`src/rtl/mem_port_arbiter.sv`:
```
// mem_port_arbiter: merges N client memory interfaces onto one memory port.
// Commands are serialised, the write-data channel stays locked to the granted
// client for a whole burst, and the client index is prepended to the memory
// tag so responses can be routed back combinationally.
// Build option: define MEM_ARB_RR_EN for round-robin arbitration; otherwise
// fixed priority (lowest index wins) with no rotation pointer.
module mem_port_arbiter #(
  parameter int unsigned N_CLIENTS  = 2,
  parameter int unsigned ADDR_WIDTH = 26,
  parameter int unsigned TAG_WIDTH  = 5,
  parameter int unsigned DATA_WIDTH = 128,
  parameter int unsigned DATA_BEATS = 4,
  localparam int unsigned IDX_WIDTH = (N_CLIENTS > 1) ? $clog2(N_CLIENTS) : 1
) (
  input  logic                              clk,
  input  logic                              reset,
  input  logic [N_CLIENTS-1:0]              c_cmd_valid,
  output logic [N_CLIENTS-1:0]              c_cmd_ready,
  input  logic [N_CLIENTS*ADDR_WIDTH-1:0]   c_cmd_addr,
  input  logic [N_CLIENTS*TAG_WIDTH-1:0]    c_cmd_tag,
  input  logic [N_CLIENTS-1:0]              c_cmd_rw,
  input  logic [N_CLIENTS-1:0]              c_data_valid,
  output logic [N_CLIENTS-1:0]              c_data_ready,
  input  logic [N_CLIENTS*DATA_WIDTH-1:0]   c_data_data,
  output logic [N_CLIENTS-1:0]              c_resp_valid,
  output logic [DATA_WIDTH-1:0]             c_resp_data,
  output logic [TAG_WIDTH-1:0]              c_resp_tag,
  output logic                              mem_cmd_valid,
  input  logic                              mem_cmd_ready,
  output logic [ADDR_WIDTH-1:0]             mem_cmd_addr,
  output logic [TAG_WIDTH+IDX_WIDTH-1:0]    mem_cmd_tag,
  output logic                              mem_cmd_rw,
  output logic                              mem_data_valid,
  input  logic                              mem_data_ready,
  output logic [DATA_WIDTH-1:0]             mem_data_data,
  input  logic                              mem_resp_valid,
  input  logic [DATA_WIDTH-1:0]             mem_resp_data,
  input  logic [TAG_WIDTH+IDX_WIDTH-1:0]    mem_resp_tag,
  output logic                              resp_err
);

  localparam int unsigned CNT_WIDTH = $clog2(DATA_BEATS) + 1;

  typedef enum logic [1:0] {IDLE, CMD, WDATA} state_t;

  state_t                 state, state_nxt;
  logic [IDX_WIDTH-1:0]   grant, grant_nxt;
  logic [CNT_WIDTH-1:0]   beat_cnt, beat_cnt_nxt;
  logic [IDX_WIDTH-1:0]   pick;
  logic                   any_req;
  logic [IDX_WIDTH-1:0]   resp_idx;
  logic                   resp_idx_ok;

`ifdef MEM_ARB_RR_EN
  logic [IDX_WIDTH-1:0]   rr_ptr;
  int unsigned            cand;

  // Round-robin pick: first requester at or after rr_ptr, wrapping.
  always_comb begin
    pick    = '0;
    any_req = 1'b0;
    cand    = 0;
    for (int unsigned k = 0; k < N_CLIENTS; k++) begin
      cand = (32'(rr_ptr) + k) % N_CLIENTS;
      if (!any_req && c_cmd_valid[cand]) begin
        pick    = IDX_WIDTH'(cand);
        any_req = 1'b1;
      end
    end
  end

  // Rotation pointer advances past the client whose command was accepted.
  always_ff @(posedge clk or posedge reset) begin
    if (reset) begin
      rr_ptr <= '0;
    end else if (state == CMD && mem_cmd_ready) begin
      rr_ptr <= (32'(grant) == N_CLIENTS - 1) ? '0 : grant + IDX_WIDTH'(1);
    end
  end
`else
  // Fixed-priority pick: lowest requesting index wins.
  always_comb begin
    pick    = '0;
    any_req = 1'b0;
    for (int unsigned k = 0; k < N_CLIENTS; k++) begin
      if (!any_req && c_cmd_valid[k]) begin
        pick    = IDX_WIDTH'(k);
        any_req = 1'b1;
      end
    end
  end
`endif

  // State, grant and beat counter registers.
  always_ff @(posedge clk or posedge reset) begin
    if (reset) begin
      state    <= IDLE;
      grant    <= '0;
      beat_cnt <= '0;
    end else begin
      state    <= state_nxt;
      grant    <= grant_nxt;
      beat_cnt <= beat_cnt_nxt;
    end
  end

  // Next-state logic and per-client handshake steering.
  always_comb begin
    state_nxt      = state;
    grant_nxt      = grant;
    beat_cnt_nxt   = beat_cnt;
    c_cmd_ready    = '0;
    c_data_ready   = '0;
    mem_cmd_valid  = 1'b0;
    mem_data_valid = 1'b0;
    case (state)
      IDLE: begin
        if (any_req) begin
          grant_nxt = pick;
          state_nxt = CMD;
        end
      end
      CMD: begin
        mem_cmd_valid      = 1'b1;
        c_cmd_ready[grant] = mem_cmd_ready;
        if (mem_cmd_ready) begin
          if (c_cmd_rw[grant]) begin
            state_nxt    = WDATA;
            beat_cnt_nxt = '0;
          end else begin
            state_nxt = IDLE;
          end
        end
      end
      WDATA: begin
        mem_data_valid      = c_data_valid[grant];
        c_data_ready[grant] = mem_data_ready;
        if (c_data_valid[grant] && mem_data_ready) begin
          beat_cnt_nxt = beat_cnt + CNT_WIDTH'(1);
          if (beat_cnt == CNT_WIDTH'(DATA_BEATS - 1)) state_nxt = IDLE;
        end
      end
      default: state_nxt = IDLE;
    endcase
  end

  assign mem_cmd_addr  = c_cmd_addr[grant*ADDR_WIDTH +: ADDR_WIDTH];
  assign mem_cmd_tag   = {grant, c_cmd_tag[grant*TAG_WIDTH +: TAG_WIDTH]};
  assign mem_cmd_rw    = c_cmd_rw[grant];
  assign mem_data_data = c_data_data[grant*DATA_WIDTH +: DATA_WIDTH];

  assign resp_idx    = mem_resp_tag[TAG_WIDTH +: IDX_WIDTH];
  assign resp_idx_ok = (32'(resp_idx) < N_CLIENTS);
  assign c_resp_data = mem_resp_data;
  assign c_resp_tag  = mem_resp_tag[TAG_WIDTH-1:0];

  // Response strobe routed by the index field; unknown indices are dropped.
  always_comb begin
    c_resp_valid = '0;
    if (resp_idx_ok) c_resp_valid[resp_idx] = mem_resp_valid;
  end

  // Sticky flag for responses carrying an index with no matching client.
  always_ff @(posedge clk or posedge reset) begin
    if (reset) begin
      resp_err <= 1'b0;
    end else if (mem_resp_valid && !resp_idx_ok) begin
      resp_err <= 1'b1;
    end
  end

endmodule

```
`config.mk`:
```
export PLATFORM = asap7
export DESIGN_NAME = mem_port_arbiter
export DESIGN_NICKNAME = d
export VERILOG_FILES = /design/src/rtl/mem_port_arbiter.sv
export SDC_FILE = /design/constraint.sdc
export NUM_CORES = 1
export LEC_CHECK = 0
export BUFFER_PORTS_ARGS = -buffer_cell BUFx2_ASAP7_75t_R
export CORE_AREA = 1 1 24.9 25.1
export CORNER = TC
export DETAILED_ROUTE_END_ITERATION = 6
export DIE_AREA = 0 0 25.9 26.1
export PLACE_DENSITY = 0.46
export SYNTH_ARGS = -nofsm -noshare
export SYNTH_HDL_FRONTEND = slang
export SYNTH_SLANG_ARGS = --single-unit
```
`constraint.sdc`:
```
# times in ps, capacitances in fF
create_clock -name clk -period 240 [get_ports clk]
set_input_delay 24 -clock clk [delete_from_list [all_inputs] [get_ports clk]]
set_output_delay 24 -clock clk [all_outputs]
set_load 2 [all_outputs]
```
# After elaboration in Yosys (flattened, before gate mapping)
# Cells that the tools add are included.
dict set report op_classes {
  n_addsub 1
  n_shift 3
  n_eq_ne 8
  mul 2
  bitwise 3
  n_mux 25
  n_reduce_logical 10
  order_cmp 4
}
# operator n
set ops {}
lappend ops {{$shiftx A256 B9 Y128} 1}
lappend ops {{$shiftx A52 B7 Y26} 1}
lappend ops {{$mux W2} 7}
lappend ops {{$mux W1} 11}
lappend ops {{$ne A2 B2 Y1 const B} 5}
lappend ops {{$shiftx A10 B5 Y5} 1}
lappend ops {{$mux W3} 3}
lappend ops {{$reduce_and A4 Y1} 2}
lappend ops {{$and A2 B2 Y2} 3}
lappend ops {{$pmux W2 S3} 1}
lappend ops {{$pmux W3 S2} 1}
lappend ops {{$mul A1 B4 Y5 const B} 1}
lappend ops {{$logic_and A1 B1 Y1} 4}
lappend ops {{$lt A1 B2 Y1 const B} 2}
lappend ops {{$mul A1 B3 Y4 const B} 1}
lappend ops {{$add A3 B1 Y3 const B} 1}
lappend ops {{$eq A3 B2 Y1 const B} 1}
lappend ops {{$demux W1 S1} 2}
lappend ops {{$eq A2 B1 Y1 const B} 1}
lappend ops {{$eq A2 B2 Y1 const B} 1}
lappend ops {{$ge A1 B1 Y1 const B} 2}
lappend ops {{$logic_not A2 Y1} 1}
lappend ops {{$reduce_and A2 Y1} 1}
lappend ops {{$reduce_bool A2 Y1} 1}
lappend ops {{$logic_not A1 Y1} 1}
dict set report totals {
  in_bits 463
  word_cells 59
  out_inout_bits 303
  reg_bits 6
}

# Logic depth before layout (Yosys ltp)
# Gate-level depths: netlist of the first run.
dict set report depth {
  ltp_word 6
  mapped_depth 6
  depth_no_buf 5
}

# Least setup slack after synthesis of the first run
# No wires, ideal clock.
dict set report synth_timing {
  kind {register to register}
  startpoint {register grant}
  endpoint {register beat_cnt[1]}
  t_arrival_ps 208.8
  stages_incl_launch_ff 7
  required_ps 221.3
  setup_time_ps 18.7
  setup_slack_ps 12.5
  period_less_slack_ps 227.5
  n_path_buf 1
  cell_sequence {DFFASRHQNx1 -> BUFx6f -> AND2x4 -> AO21x2 -> NAND3x2 -> AO32x1 -> AO21x2}
}
dict set report synth_via {
  elab_chain_len 5
  elab_cells_between_ends 8
  cone_classes {eq/ne (2); mux (4); reduce/logical (2)}
}
# element line
set synth_rtl {}
lappend synth_rtl {{start: declaration} 47} ;# logic [IDX_WIDTH-1:0] grant, grant_nxt;
lappend synth_rtl {{start signal: assignment} 102} ;# grant <= grant_nxt;
lappend synth_rtl {{$mux W1 (not written as such) (2 in a row)} 138} ;# if (c_data_valid[grant] && mem_data_ready) begin
lappend synth_rtl {{$logic_and A1 B1 Y1} 138}
lappend synth_rtl {{$ne A2 B2 Y1 (no source line)} -}
lappend synth_rtl {{$reduce_and A4 Y1 (no source line) *} -}
lappend synth_rtl {{end signal: assignment} 103} ;# beat_cnt <= beat_cnt_nxt;
lappend synth_rtl {{end: declaration} 48} ;# logic [CNT_WIDTH-1:0] beat_cnt, beat_cnt_nxt;
# Every way passes the cells marked *; elsewhere a longest branch is shown, timed or not. The select of a mux whose other input is x is not followed.
# A chain may end at the register's enable or synchronous reset.

# Final worst setup path of the first run
dict set report layout_timing {
  startpoint {register grant}
  endpoint {output port mem_data_data[95]}
}
dict set report layout_via {
  elab_chain_len 1
}
# element line
set layout_rtl {}
lappend layout_rtl {{$shiftx A256 B9 Y128} 150} ;# assign mem_data_data = c_data_data[grant*DATA_WIDTH +: DATA_WIDTH];
lappend layout_rtl {{end: declaration} 35} ;# output logic [DATA_WIDTH-1:0] mem_data_data,
# No other way between the ends.

==> load_flow_metrics.sql, run 1 <==
INSERT INTO impl_metrics (metric_group, metric, value, unit) VALUES
('flow_run', 'max_cap_viols', '0', ''),
('clock_tree', 'tritoncts', 'done', ''),
('placed_design', 'place.port_buffers', '498', ''),
('global_routing', 'first_pass_grt_wire_length', '4.04', 'mm'),
('synthesis', 'postSynthRegisterBits', '6', ''),
('setup_path', 'cp_slowest_stage_delay', '67', 'ps'),
('clock_tree', 'tritoncts.num_buffers', '3', ''),
('finish', 'final_layout_size_suffix_gt1_frac', '0.784', ''),
('synthesis', 'synthMostInstantiatedCell', 'BUFx2_ASAP7_75t_R', ''),
('sta', 'slew_headroom', '0.831', ''),
('clock_tree', 'clockRootBuffer', 'BUFx8_ASAP7_75t_R', ''),
('sta', 'rsz0062_at_grt', 'yes', ''),
('finish', 'finalNetCount', '1393', ''),
('sta', 'hold_ws', '11.3', 'ps'),
('setup_path', 'path_class', 'flop to primary output', ''),
('clock_tree', 'clock_sinks', '6', ''),
('synthesis', 'synthDominantCellAreaShare', '0.308', ''),
('synthesis', 'yosysTopAreaCell', 'AND2x2_ASAP7_75t_R', ''),
('floorplanning', 'fp.dieH', '26.1', 'µm'),
('routing', 'vias_per_cell', '5.94', ''),
('global_routing', 'grt_pass1_vias', '6787', ''),
('setup_path', 'crit_path_start_kind', 'flop', ''),
('sta', 'hold_viol', '0', ''),
('floorplanning', 'floorplan.initialDensity', '0.0826', ''),
('routing', 'routed_wirelength', '3.05', 'mm'),
('power', 'ir_drop', '2.98', 'mV'),
('synthesis', 'synth.top_cells.by_area', 'AND2x2_ASAP7_75t_R 31%, AO21x1_ASAP7_75t_R 30%, BUFx2_ASAP7_75t_R 26%', ''),
('floorplanning', 'fp.dieW', '25.9', 'µm'),
('run_status', 'status', 'finished with violations', ''),
('setup_path', 'endpoint_type_of_the_worst_setup_path', 'primary output', ''),
('sta', 'period_minus_slack', '281', 'ps'),
('sta', 'finClkSkew', '0.543', 'ps'),
('min_path', 'hold_class', 'input pin to asynchronous set/reset pin', ''),
('finish', 'area_of_combinational_cells_with_multiple_inputs', '33.2', 'µm²'),
('routing', 'detail_route.wl_per_cell', '2.76', 'µm'),
('floorplanning', 'dieArea', '676', 'µm²'),
('routing', 'drt_iter0_markers', '135', ''),
('sta', 'timing.setup.tns', '-5527', 'ps'),
('clock_tree', 'clkTransAtPathRegs', '9', 'ps'),
('sta', 'maxClockFrequency', '3550', 'MHz'),
('finish', 'final_core_util', '0.156', ''),
('synthesis', 'synthCells', '541', ''),
('run_status', 'violations', 'setup timing', ''),
('routing', 'drcViolationCount', '0', ''),
('setup_path', 'critical_path_fanout_max', '13', ''),
('finish', 'layout.filler_cells', '2297', ''),
('setup_path', 'crit_path_frequent_cell', 'BUFx6f_ASAP7_75t_R', ''),
('routing', 'drtPass1Iterations', '4', ''),
('global_routing', 'grt_overflow_total', '0', ''),
('sta', 'layout_worst_path_cycle_share', '1.17', ''),
('sta', 'fin_ws', '-41.5', 'ps'),
('finish', 'insertedDiodeCount', '0', ''),
('synthesis', 'synth.top_cells.by_count', '169 x BUFx2_ASAP7_75t_R, 165 x AND2x2_ASAP7_75t_R, 159 x AO21x1_ASAP7_75t_R, 11 x INVx1_ASAP7_75t_R, 8 x AND3x1_ASAP7_75t_R', ''),
('power', 'leakage', '83.7', 'nW'),
('sta', 'slew_viol_final', '0', ''),
('sta', 'max_slew.worst_pin.slew', '53.9', 'ps'),
('synthesis', 'synth_warn', '1', ''),
('clock_tree', 'cts_max_level', '1', ''),
('finish', 'area_growth', '88.8', '%'),
('sta', 'setup_viol', '169', ''),
('synthesis', 'syn_area_per_cell', '0.0865', 'µm²'),
('synthesis', 'yosysSeqAreaShare', '0.0486', ''),
('floorplanning', 'num_io_pins', '766', ''),
('setup_path', 'critPathRequiredTime', '216', 'ps'),
('clock_tree', 'clock_latency_on_the_worst_skew_pair', '41', 'ps'),
('routing', 'vias', '6558', ''),
('setup_path', 'cp_cell_sequence', 'BUFx6f > INVx8 > BUFx6f > BUFx8 > AO21x1 > BUFx2', ''),
('clock_tree', 'clockBufferDepth', '2', ''),
('power', 'power-per-cell-area', '25500', 'nW/µm²'),
('setup_path', 'cp.arrival', '257', 'ps'),
('synthesis', 'netlist-cell-type-count', '22', '');
==> layout by cell type (no fill, tap or decap), types with 4 or more instances in the layout <==
cell and instances:
BUFx2_ASAP7_75t_R 414, AO21x1_ASAP7_75t_R 159, AND2x2_ASAP7_75t_R 134, BUFx3_ASAP7_75t_R 94, AND2x4_ASAP7_75t_R 32, BUFx6f_ASAP7_75t_R 22
BUFx12f_ASAP7_75t_R 13, INVx1_ASAP7_75t_R 10, AND3x1_ASAP7_75t_R 8, DFFASRHQNx1_ASAP7_75t_R 6, TIEHIx1_ASAP7_75t_R 6, AO21x2_ASAP7_75t_R 4
BUFx8_ASAP7_75t_R 4
==> metal layers <==
layer | routed length (µm) | track usage | up-vias
M1 | - | - | 2393
M2 | 896 | 0.0830 | 2826
M3 | 1030 | 0.0755 | 651
M4 | 424 | 0.0303 | 548
M5 | 533 | 0.0439 | 114
M6 | 144 | 0.0240 | 26
M7 | 24 | 0.00350 | -
==> sequential cells by signal, indices dropped and copies added, names as in the netlist <==
name and cells:
beat_cnt 3, grant 1, state 2
==> metrics by stage <==
step,worst slack [ps],area [µm²],cells
after floorplan,12.5,47.0,546
after global placement,-27.1,78.4,1069
after detailed placement,-30.3,78.4,1069
after CTS,-41.9,87.8,1101
after global routing,-51.4,88.4,1104
final,-41.5,88.4,1104
==> worst max-delay path, delay by kind of cell (launching register included) <==
kind	cells	cell delay (ps)
buffers and inverters	5	118
AOI/OAI and AO/OA	1	24
DFF	1	67
==> area by class of cell <==
| class | count | area share |
|---|---|---|
| sequential | 6 | 0.0257 |
| multi-input combinational | 351 | 0.376 |
| inverter | 11 | 0.00660 |
| timing repair inverter | 2 | 0.00165 |
| timing repair buffer | 548 | 0.523 |
| tie | 7 | 0.00346 |
| tap | 176 | 0.0581 |
| clock buffer | 3 | 0.00594 |
==> what timing repair did <==
item,in CTS,in global routing
pin swaps,55,18
gates resized for setup,173,19
endpoints found under the setup margin,167,170
endpoints found under the hold margin,6,0
hold buffers,1,0
setup buffers,17,2
gates cloned,12,2
==> logic make-up after synthesis <==
group           after synthesis  share of synthesized area
simple gates                182                      0.351
flops                         6                     0.0486
compound gates              169                      0.320
other cells                   2                    0.00187
buf+inv                     182                      0.278
==> report_power, final <==
group          switching (mW)  leakage, nW  internal [mW]  total [mW]
registers              0.0148        0.964         0.0467      0.0615
logic                   0.898         82.1           1.24        2.14
clock network          0.0120        0.716         0.0421      0.0540
total                   0.925         83.7           1.33        2.25
==> worst paths after layout <==
kind | startpoint | to | cells after the start
setup / recovery | grant$_DFFE_PP0P_ | mem_data_data[95] | 6
min in group clk | c_cmd_valid[0] | grant$_DFFE_PP0P_ | 3
hold reg to reg | beat_cnt[2]$_DFFE_PP0P_ | beat_cnt[2]$_DFFE_PP0P_ | 1
hold / removal | reset | beat_cnt[0]$_DFFE_PP0P_ | 3
max in group asynchronous | reset | state[0]$_DFFE_PP0P_ | 3
setup reg to reg | grant$_DFFE_PP0P_ | beat_cnt[1]$_DFFE_PP0P_ | 8
(Power assumes the default switching activity.)
==> run 2, diff against run 1 <==
- CORE_AREA: 1 1 24.9 25.1 -> 1 1 25.1 25.3
- DIE_AREA: 0 0 25.9 26.1 -> 0 0 26.1 26.3
- RECOVER_POWER: not set -> 25
- clock period: 240 -> 355 ps (I/O delays scaled with it)
==> load_flow_metrics.sql, run 2 (synthesis results as in run 1) <==
INSERT INTO impl_metrics (metric_group, metric, value, unit) VALUES
('clock_tree', 'clock_sinks', '6', ''),
('routing', 'wl_m3', '928', 'µm'),
('routing', 'vias', '6339', ''),
('routing', 'highest_layer', 'M7', ''),
('routing', 'route.layer.m2.wl', '819', 'µm'),
('sta', 'finClkSkew', '0.726', 'ps'),
('sta', 'fin_ws', '8.13', 'ps'),
('setup_path', 'endpoint_type_of_the_worst_setup_path', 'primary output', ''),
('sta', 'slew_headroom', '0.674', ''),
('global_routing', 'grt_overflow_total', '0', ''),
('setup_path', 'timing.critical_path.max_delay_family', 'buffers and inverters', ''),
('global_routing', 'grt_pass1_vias', '6437', ''),
('run_status', 'status', 'completed', ''),
('sta', 'timing.setup.tns', '0', 'ps'),
('finish', 'final_layout_size_suffix_gt1_frac', '0.774', ''),
('routing', 'vias_per_cell', '5.96', ''),
('sta', 'hold_viol', '0', ''),
('sta', 'setup_viol', '0', ''),
('finish', 'layout.cells.most_common', 'BUFx2_ASAP7_75t_R', ''),
('global_routing', 'grt_max_degree', '85', ''),
('clock_tree', 'cts_max_level', '1', ''),
('clock_tree', 'clock_latency_on_the_worst_skew_pair', '41', 'ps'),
('clock_tree', 'clkTransAtPathRegs', '10', 'ps'),
('sta', 'layout_worst_path_cycle_share', '0.977', ''),
('floorplanning', 'fp.dieW', '26.1', 'µm'),
('sta', 'rsz0062_at_grt', 'no', ''),
('routing', 'drt_iter0_markers', '112', ''),
('finish', 'fin_cells', '1064', ''),
('floorplanning', 'core-area', '577', 'µm²'),
('sta', 'maxClockFrequency', '2880', 'MHz'),
('finish', 'largest_register_ff_count', '3', ''),
('floorplanning', 'num_io_pins', '766', ''),
('placed_design', 'dpl.cell_count', '1059', ''),
('floorplanning', 'num_rows', '89', ''),
('sta', 'period_minus_slack', '347', 'ps'),
('routing', 'drcViolationCount', '0', ''),
('global_routing', 'globalRouteTotalUtil', '0.0480', ''),
('power', 'leakage', '69.4', 'nW'),
('finish', 'area_growth', '70.0', '%'),
('placed_design', 'worst_slack_placed', '60.0', 'ps'),
('finish', 'area_of_combinational_cells_with_multiple_inputs', '32.8', 'µm²'),
('power', 'power-per-cell-area', '15400', 'nW/µm²'),
('finish', 'ff_latch_area', '2.27', 'µm²'),
('floorplanning', 'fp.dieH', '26.3', 'µm'),
('finish', 'finalNetCount', '1351', ''),
('global_routing', 'first_pass_grt_wire_length', '3.98', 'mm'),
('sta', 'hold_ws', '6.08', 'ps'),
('finish', 'layout.filler_cells', '2333', ''),
('sta', 'max_slew.worst_pin.slew', '104', 'ps'),
('routing', 'drtPass1Iterations', '4', ''),
('setup_path', 'crit_path_start_kind', 'flop', ''),
('sta', 'slew_viol_final', '0', ''),
('setup_path', 'cp_cell_sequence', 'INVx6 > BUFx6f > AO21x1 > BUFx2', ''),
('routing', 'antenna_violating_nets_post_route', '0', ''),
('flow_run', 'max_cap_viols', '0', ''),
('placed_design', 'place.port_buffers', '498', ''),
('setup_path', 'critPathRequiredTime', '320', 'ps'),
('setup_path', 'cp.arrival', '311', 'ps'),
('clock_tree', 'tritoncts', 'done', ''),
('setup_path', 'path_class', 'flop to primary output', ''),
('clock_tree', 'clockRootBuffer', 'BUFx8_ASAP7_75t_R', ''),
('setup_path', 'critical_path_fanout_max', '53', ''),
('clock_tree', 'ctsHoldBuffers', '0', ''),
('finish', 'insertedDiodeCount', '0', ''),
('clock_tree', 'clockBufferDepth', '2', ''),
('power', 'ir_drop', '3.02', 'mV'),
('finish', 'max_flop_register', 'beat_cnt', ''),
('clock_tree', 'tritoncts.num_buffers', '3', ''),
('setup_path', 'cp_num_buf_inv', '3', ''),
('min_path', 'hold_class', 'input pin to asynchronous set/reset pin', ''),
('finish', 'mostFrequentLayoutCells', '498 x BUFx2_ASAP7_75t_R, 159 x AO21x1_ASAP7_75t_R, 141 x AND2x2_ASAP7_75t_R, 25 x AND2x4_ASAP7_75t_R, 10 x INVx1_ASAP7_75t_R', ''),
('setup_path', 'cp_slowest_stage_delay', '82', 'ps'),
('floorplanning', 'floorplan.initialDensity', '0.0811', ''),
('floorplanning', 'dieArea', '686', 'µm²'),
('finish', 'biggestRegsByFlops', 'beat_cnt: 3 flops, state: 2 flops, grant: 1 flops', ''),
('routing', 'detail_route.wl_per_cell', '2.80', 'µm'),
('routing', 'routed_wirelength', '2.98', 'mm'),
('setup_path', 'crit_path_top_delay_cell', 'DFFASRHQNx1_ASAP7_75t_R', ''),
('placed_design', 'place.gp.congestion', '0.600', ''),
('routing', 'dr_wl_m4', '555', 'µm'),
('placed_design', 'post-dp-hpwl', '2.68', 'mm');
==> run 2: cell count changes in the layout (fill, tap and decap cells not counted), moves of 2 or more <==
| cell | delta |
|---|---|
| AND2x2_ASAP7_75t_R | +7 |
| AND2x4_ASAP7_75t_R | -7 |
| BUFx12f_ASAP7_75t_R | -13 |
| BUFx2_ASAP7_75t_R | +84 |
| BUFx3_ASAP7_75t_R | -91 |
| BUFx4f_ASAP7_75t_R | -2 |
| BUFx6f_ASAP7_75t_R | -18 |
==> run 2: final timing paths <==
kind	from	to	slack [ps]	cells after the start
worst max-delay path	grant$_DFFE_PP0P_	mem_data_data[58]	8	4
worst min-delay path	reset	beat_cnt[0]$_DFFE_PP0P_	6	2
worst max register to register	grant$_DFFE_PP0P_	beat_cnt[1]$_DFFE_PP0P_	28	7
worst min register to register	beat_cnt[2]$_DFFE_PP0P_	beat_cnt[2]$_DFFE_PP0P_	65	1
max in group asynchronous	reset	state[1]$_DFFE_PP0P_	337	2
min in group clk	c_cmd_valid[0]	grant$_DFFE_PP0P_	26	3
==> run 2: worst register-to-register path: stages (launching register included) <==
cell	delay, ps
DFFASRHQNx1_ASAP7_75t_R	83
BUFx6f_ASAP7_75t_R	31
BUFx4_ASAP7_75t_R	48
AND2x2_ASAP7_75t_R	41
AO21x2_ASAP7_75t_R	30
NAND3x2_ASAP7_75t_R	25
AO32x1_ASAP7_75t_R	31
AO21x2_ASAP7_75t_R	21
==> run 2: area by class of cell <==
type,instances,share of cell area
Sequential cell,6,0.0286
Tap cell,178,0.0652
Inverter,11,0.00696
Timing Repair Buffer,508,0.476
Clock buffer,3,0.00659
Tie cell,7,0.00385
Multi-Input combinational cell,351,0.412
==> run 2: power by group <==
group | internal [mW] | leakage (nW) | total (mW) | switching, mW
clock | 0.0284 | 0.716 | 0.0368 | 0.00833
combinational | 0.605 | 67.7 | 1.14 | 0.538
sequential | 0.0316 | 0.964 | 0.0456 | 0.0140
total | 0.665 | 69.4 | 1.23 | 0.561
==> run 2: per-layer routing <==
layer  global-route usage  up-vias
M1                      -     2309
M2                 0.0763     2691
M3                 0.0667      657
M4                 0.0406      552
M5                 0.0490      104
M6                 0.0189       26
M7                0.00314        -
==> run 2: stage by stage <==
stage	area, µm²	power [mW]	utilization
detailed placement	77.3	1.17	0.134
finish	79.6	1.23	0.138
floorplan	47.0	0.811	-
CTS	77.8	1.21	0.135
global placement	77.3	1.17	0.134
global route	79.6	1.28	0.138
==> run 2: repair_timing <==
item                                    CTS  global route
endpoints found under the setup margin    0            58
setup buffers                             0             1
resized for setup                         0            29
==> run 3, diff against run 2 <==
- PLACE_DENSITY: 0.46 -> 0.47
- clock period: 355 -> 310 ps (I/O delays scaled with it)
==> load_flow_metrics.sql, run 3 (synthesis results as in run 1) <==
INSERT INTO impl_metrics (metric_group, metric, value, unit) VALUES
('setup_path', 'timing.critical_path.max_delay_family', 'buffers and inverters', ''),
('finish', 'mostFrequentLayoutCells', '490 x BUFx2_ASAP7_75t_R, 159 x AO21x1_ASAP7_75t_R, 129 x AND2x2_ASAP7_75t_R, 37 x AND2x4_ASAP7_75t_R, 14 x BUFx3_ASAP7_75t_R', ''),
('global_routing', 'grt.m2_usage', '0.0785', ''),
('floorplanning', 'num_io_pins', '766', ''),
('setup_path', 'worstReg2RegEnd', 'beat_cnt[1]$_DFFE_PP0P_', ''),
('setup_path', 'r2r_setup_slack', '37', 'ps'),
('clock_tree', 'tritoncts', 'done', ''),
('sta', 'setup_viol', '0', ''),
('setup_path', 'crit_path_start_kind', 'flop', ''),
('sta', 'timing.setup.tns', '0', 'ps'),
('routing', 'drt_iter0_markers', '64', ''),
('sta', 'max_slew.worst_pin.slew', '104', 'ps'),
('clock_tree', 'clkTransAtPathRegs', '9', 'ps'),
('min_path', 'hold_class', 'input pin to asynchronous set/reset pin', ''),
('setup_path', 'cp_cell_sequence', 'BUFx6f > BUFx3 > BUFx3 > BUFx12f > AND2x2 > AO21x1 > BUFx3', ''),
('global_routing', 'grt_max_degree', '63', ''),
('sta', 'slew_headroom', '0.674', ''),
('global_routing', 'global_route.usage.m3', '0.0689', ''),
('setup_path', 'worst_setup_path_startpoint', 'grant$_DFFE_PP0P_', ''),
('finish', 'largest_register_ff_count', '3', ''),
('setup_path', 'critical_path_fanout_max', '23', ''),
('power', 'ir_drop', '3.94', 'mV'),
('setup_path', 'crit_path_frequent_cell', 'BUFx3_ASAP7_75t_R', ''),
('finish', 'fin_cells', '1081', ''),
('placed_design', 'place.port_buffers', '498', ''),
('global_routing', 'globalRouteTotalUtil', '0.0489', ''),
('global_routing', 'first_pass_grt_wire_length', '4.06', 'mm'),
('floorplanning', 'fp.dieW', '26.1', 'µm'),
('clock_tree', 'tritoncts.num_buffers', '3', ''),
('floorplanning', 'num_rows', '89', ''),
('finish', 'biggestRegsByFlops', 'beat_cnt: 3 flops, state: 2 flops, grant: 1 flops', ''),
('finish', 'final_core_util', '0.146', ''),
('floorplanning', 'core-area', '577', 'µm²'),
('power', 'design_power_total', '1.60', 'mW'),
('power', 'power-per-cell-area', '19000', 'nW/µm²'),
('routing', 'antenna_violating_nets_post_route', '0', ''),
('clock_tree', 'clockRootBuffer', 'BUFx8_ASAP7_75t_R', ''),
('setup_path', 'cp_slowest_stage_delay', '59', 'ps'),
('setup_path', 'r2r_cells', '8', ''),
('routing', 'routed_wirelength', '3.24', 'mm'),
('setup_path', 'cp_num_buf_inv', '5', ''),
('power', 'leakage', '76.4', 'nW'),
('global_routing', 'grt_overflow_total', '0', ''),
('placed_design', 'dpl.cell_count', '1059', ''),
('sta', 'slew_viol_final', '0', ''),
('clock_tree', 'clockBufferDepth', '2', ''),
('sta', 'layout_worst_path_cycle_share', '0.985', ''),
('floorplanning', 'fp.dieH', '26.3', 'µm'),
('sta', 'maxClockFrequency', '3280', 'MHz'),
('finish', 'insertedDiodeCount', '0', ''),
('routing', 'drcViolationCount', '0', ''),
('routing', 'vias', '6647', ''),
('clock_tree', 'clock_latency_on_the_worst_skew_pair', '41', 'ps'),
('clock_tree', 'cts_max_level', '1', ''),
('sta', 'fin_ws', '4.74', 'ps'),
('global_routing', 'global_route.peak_usage_layer', 'M2', ''),
('finish', 'final_layout_size_suffix_gt1_frac', '0.779', ''),
('global_routing', 'groute.layer.m4.usage', '0.0387', ''),
('floorplanning', 'dieArea', '686', 'µm²'),
('run_status', 'status', 'completed', ''),
('setup_path', 'critPathRequiredTime', '279', 'ps'),
('placed_design', 'post-dp-hpwl', '2.73', 'mm'),
('finish', 'layout.cells.most_common', 'BUFx2_ASAP7_75t_R', ''),
('global_routing', 'grt_pass1_vias', '6424', ''),
('finish', 'finalNetCount', '1368', ''),
('setup_path', 'path_class', 'flop to primary output', ''),
('routing', 'vias_per_cell', '6.15', ''),
('floorplanning', 'floorplan.initialDensity', '0.0811', ''),
('setup_path', 'r2r-start', 'grant$_DFFE_PP0P_', ''),
('sta', 'hold_viol', '0', ''),
('routing', 'drtPass1Iterations', '2', ''),
('finish', 'max_flop_register', 'beat_cnt', ''),
('clock_tree', 'clock_sinks', '6', ''),
('placed_design', 'worst_slack_placed', '31.0', 'ps'),
('finish', 'area_growth', '80.2', '%'),
('sta', 'finClkSkew', '0.626', 'ps'),
('placed_design', 'place.gp.congestion', '0.598', ''),
('setup_path', 'crit_path_top_delay_cell', 'DFFASRHQNx1_ASAP7_75t_R', ''),
('flow_run', 'max_cap_viols', '0', ''),
('routing', 'detail_route.wl_per_cell', '3.00', 'µm'),
('sta', 'period_minus_slack', '305', 'ps'),
('sta', 'rsz0062_at_grt', 'yes', ''),
('setup_path', 'cp.arrival', '274', 'ps'),
('setup_path', 'endpoint_type_of_the_worst_setup_path', 'primary output', '');
-- run 3: cell types whose count changed in the layout (fill, tap and decap cells not counted), sizes merged --
cell | previous run | this run
CKINVDC | 0 | 1
BUF | 511 | 527
-- run 3: final cells by class --
class	instances	area, µm²
clock buffers	3	0.525
fillers	2345	493
inverters	11	0.875
multi-input cells	351	33.5
flip-flops and latches	6	2.27
well taps	178	5.19
tie cells	7	0.306
repair buffers	524	41.6
repair inverters	1	0.117
-- run 3: how the worst max path moves through the flow --
stage / slack [ps] / cells after the start / endpoint
after floorplan: 80 / 5 / mem_data_data[120]
after global placement: 29 / 5 / mem_data_data[96]
after detailed placement: 31 / 5 / mem_cmd_addr[6]
after CTS: 3 / 5 / mem_data_data[70]
after global routing: -2 / 7 / mem_data_data[108]
final: 5 / 7 / mem_data_data[122]
-- run 3: what timing repair did --
item / CTS / global route
endpoints found under the hold margin: 0 / 0
gates resized for setup: 33 / 59
cloned: 1 / 11
endpoints found under the setup margin: 66 / 97
setup buffers: 1 / 6
pin swaps: 15 / 7
hold buffers: 0 / 0
-- run 3: through the flow --
stage | cell area (µm²) | hold slack, ps
6_report | 84.4 | 1.10
3_5_place_dp | 77.0 | 44.1
3_3_place_gp | 77.0 | 45.0
4_1_cts | 79.6 | 1.94
2_1_floorplan | 47.0 | 22.5
5_1_grt | 84.4 | 2.59
-- run 3: where the power goes --
group	switching [mW]	internal (mW)	total [mW]
Combinational	0.687	0.823	1.51
Sequential	0.0127	0.0361	0.0489
Clock	0.00917	0.0326	0.0417
Total	0.709	0.892	1.60
-- run 3: per-layer routing --
metal	vias up	routed length [µm]
M7	-	28
M6	30	136
M5	128	533
M4	560	537
M3	685	1070
M2	2901	928
M1	2343	-
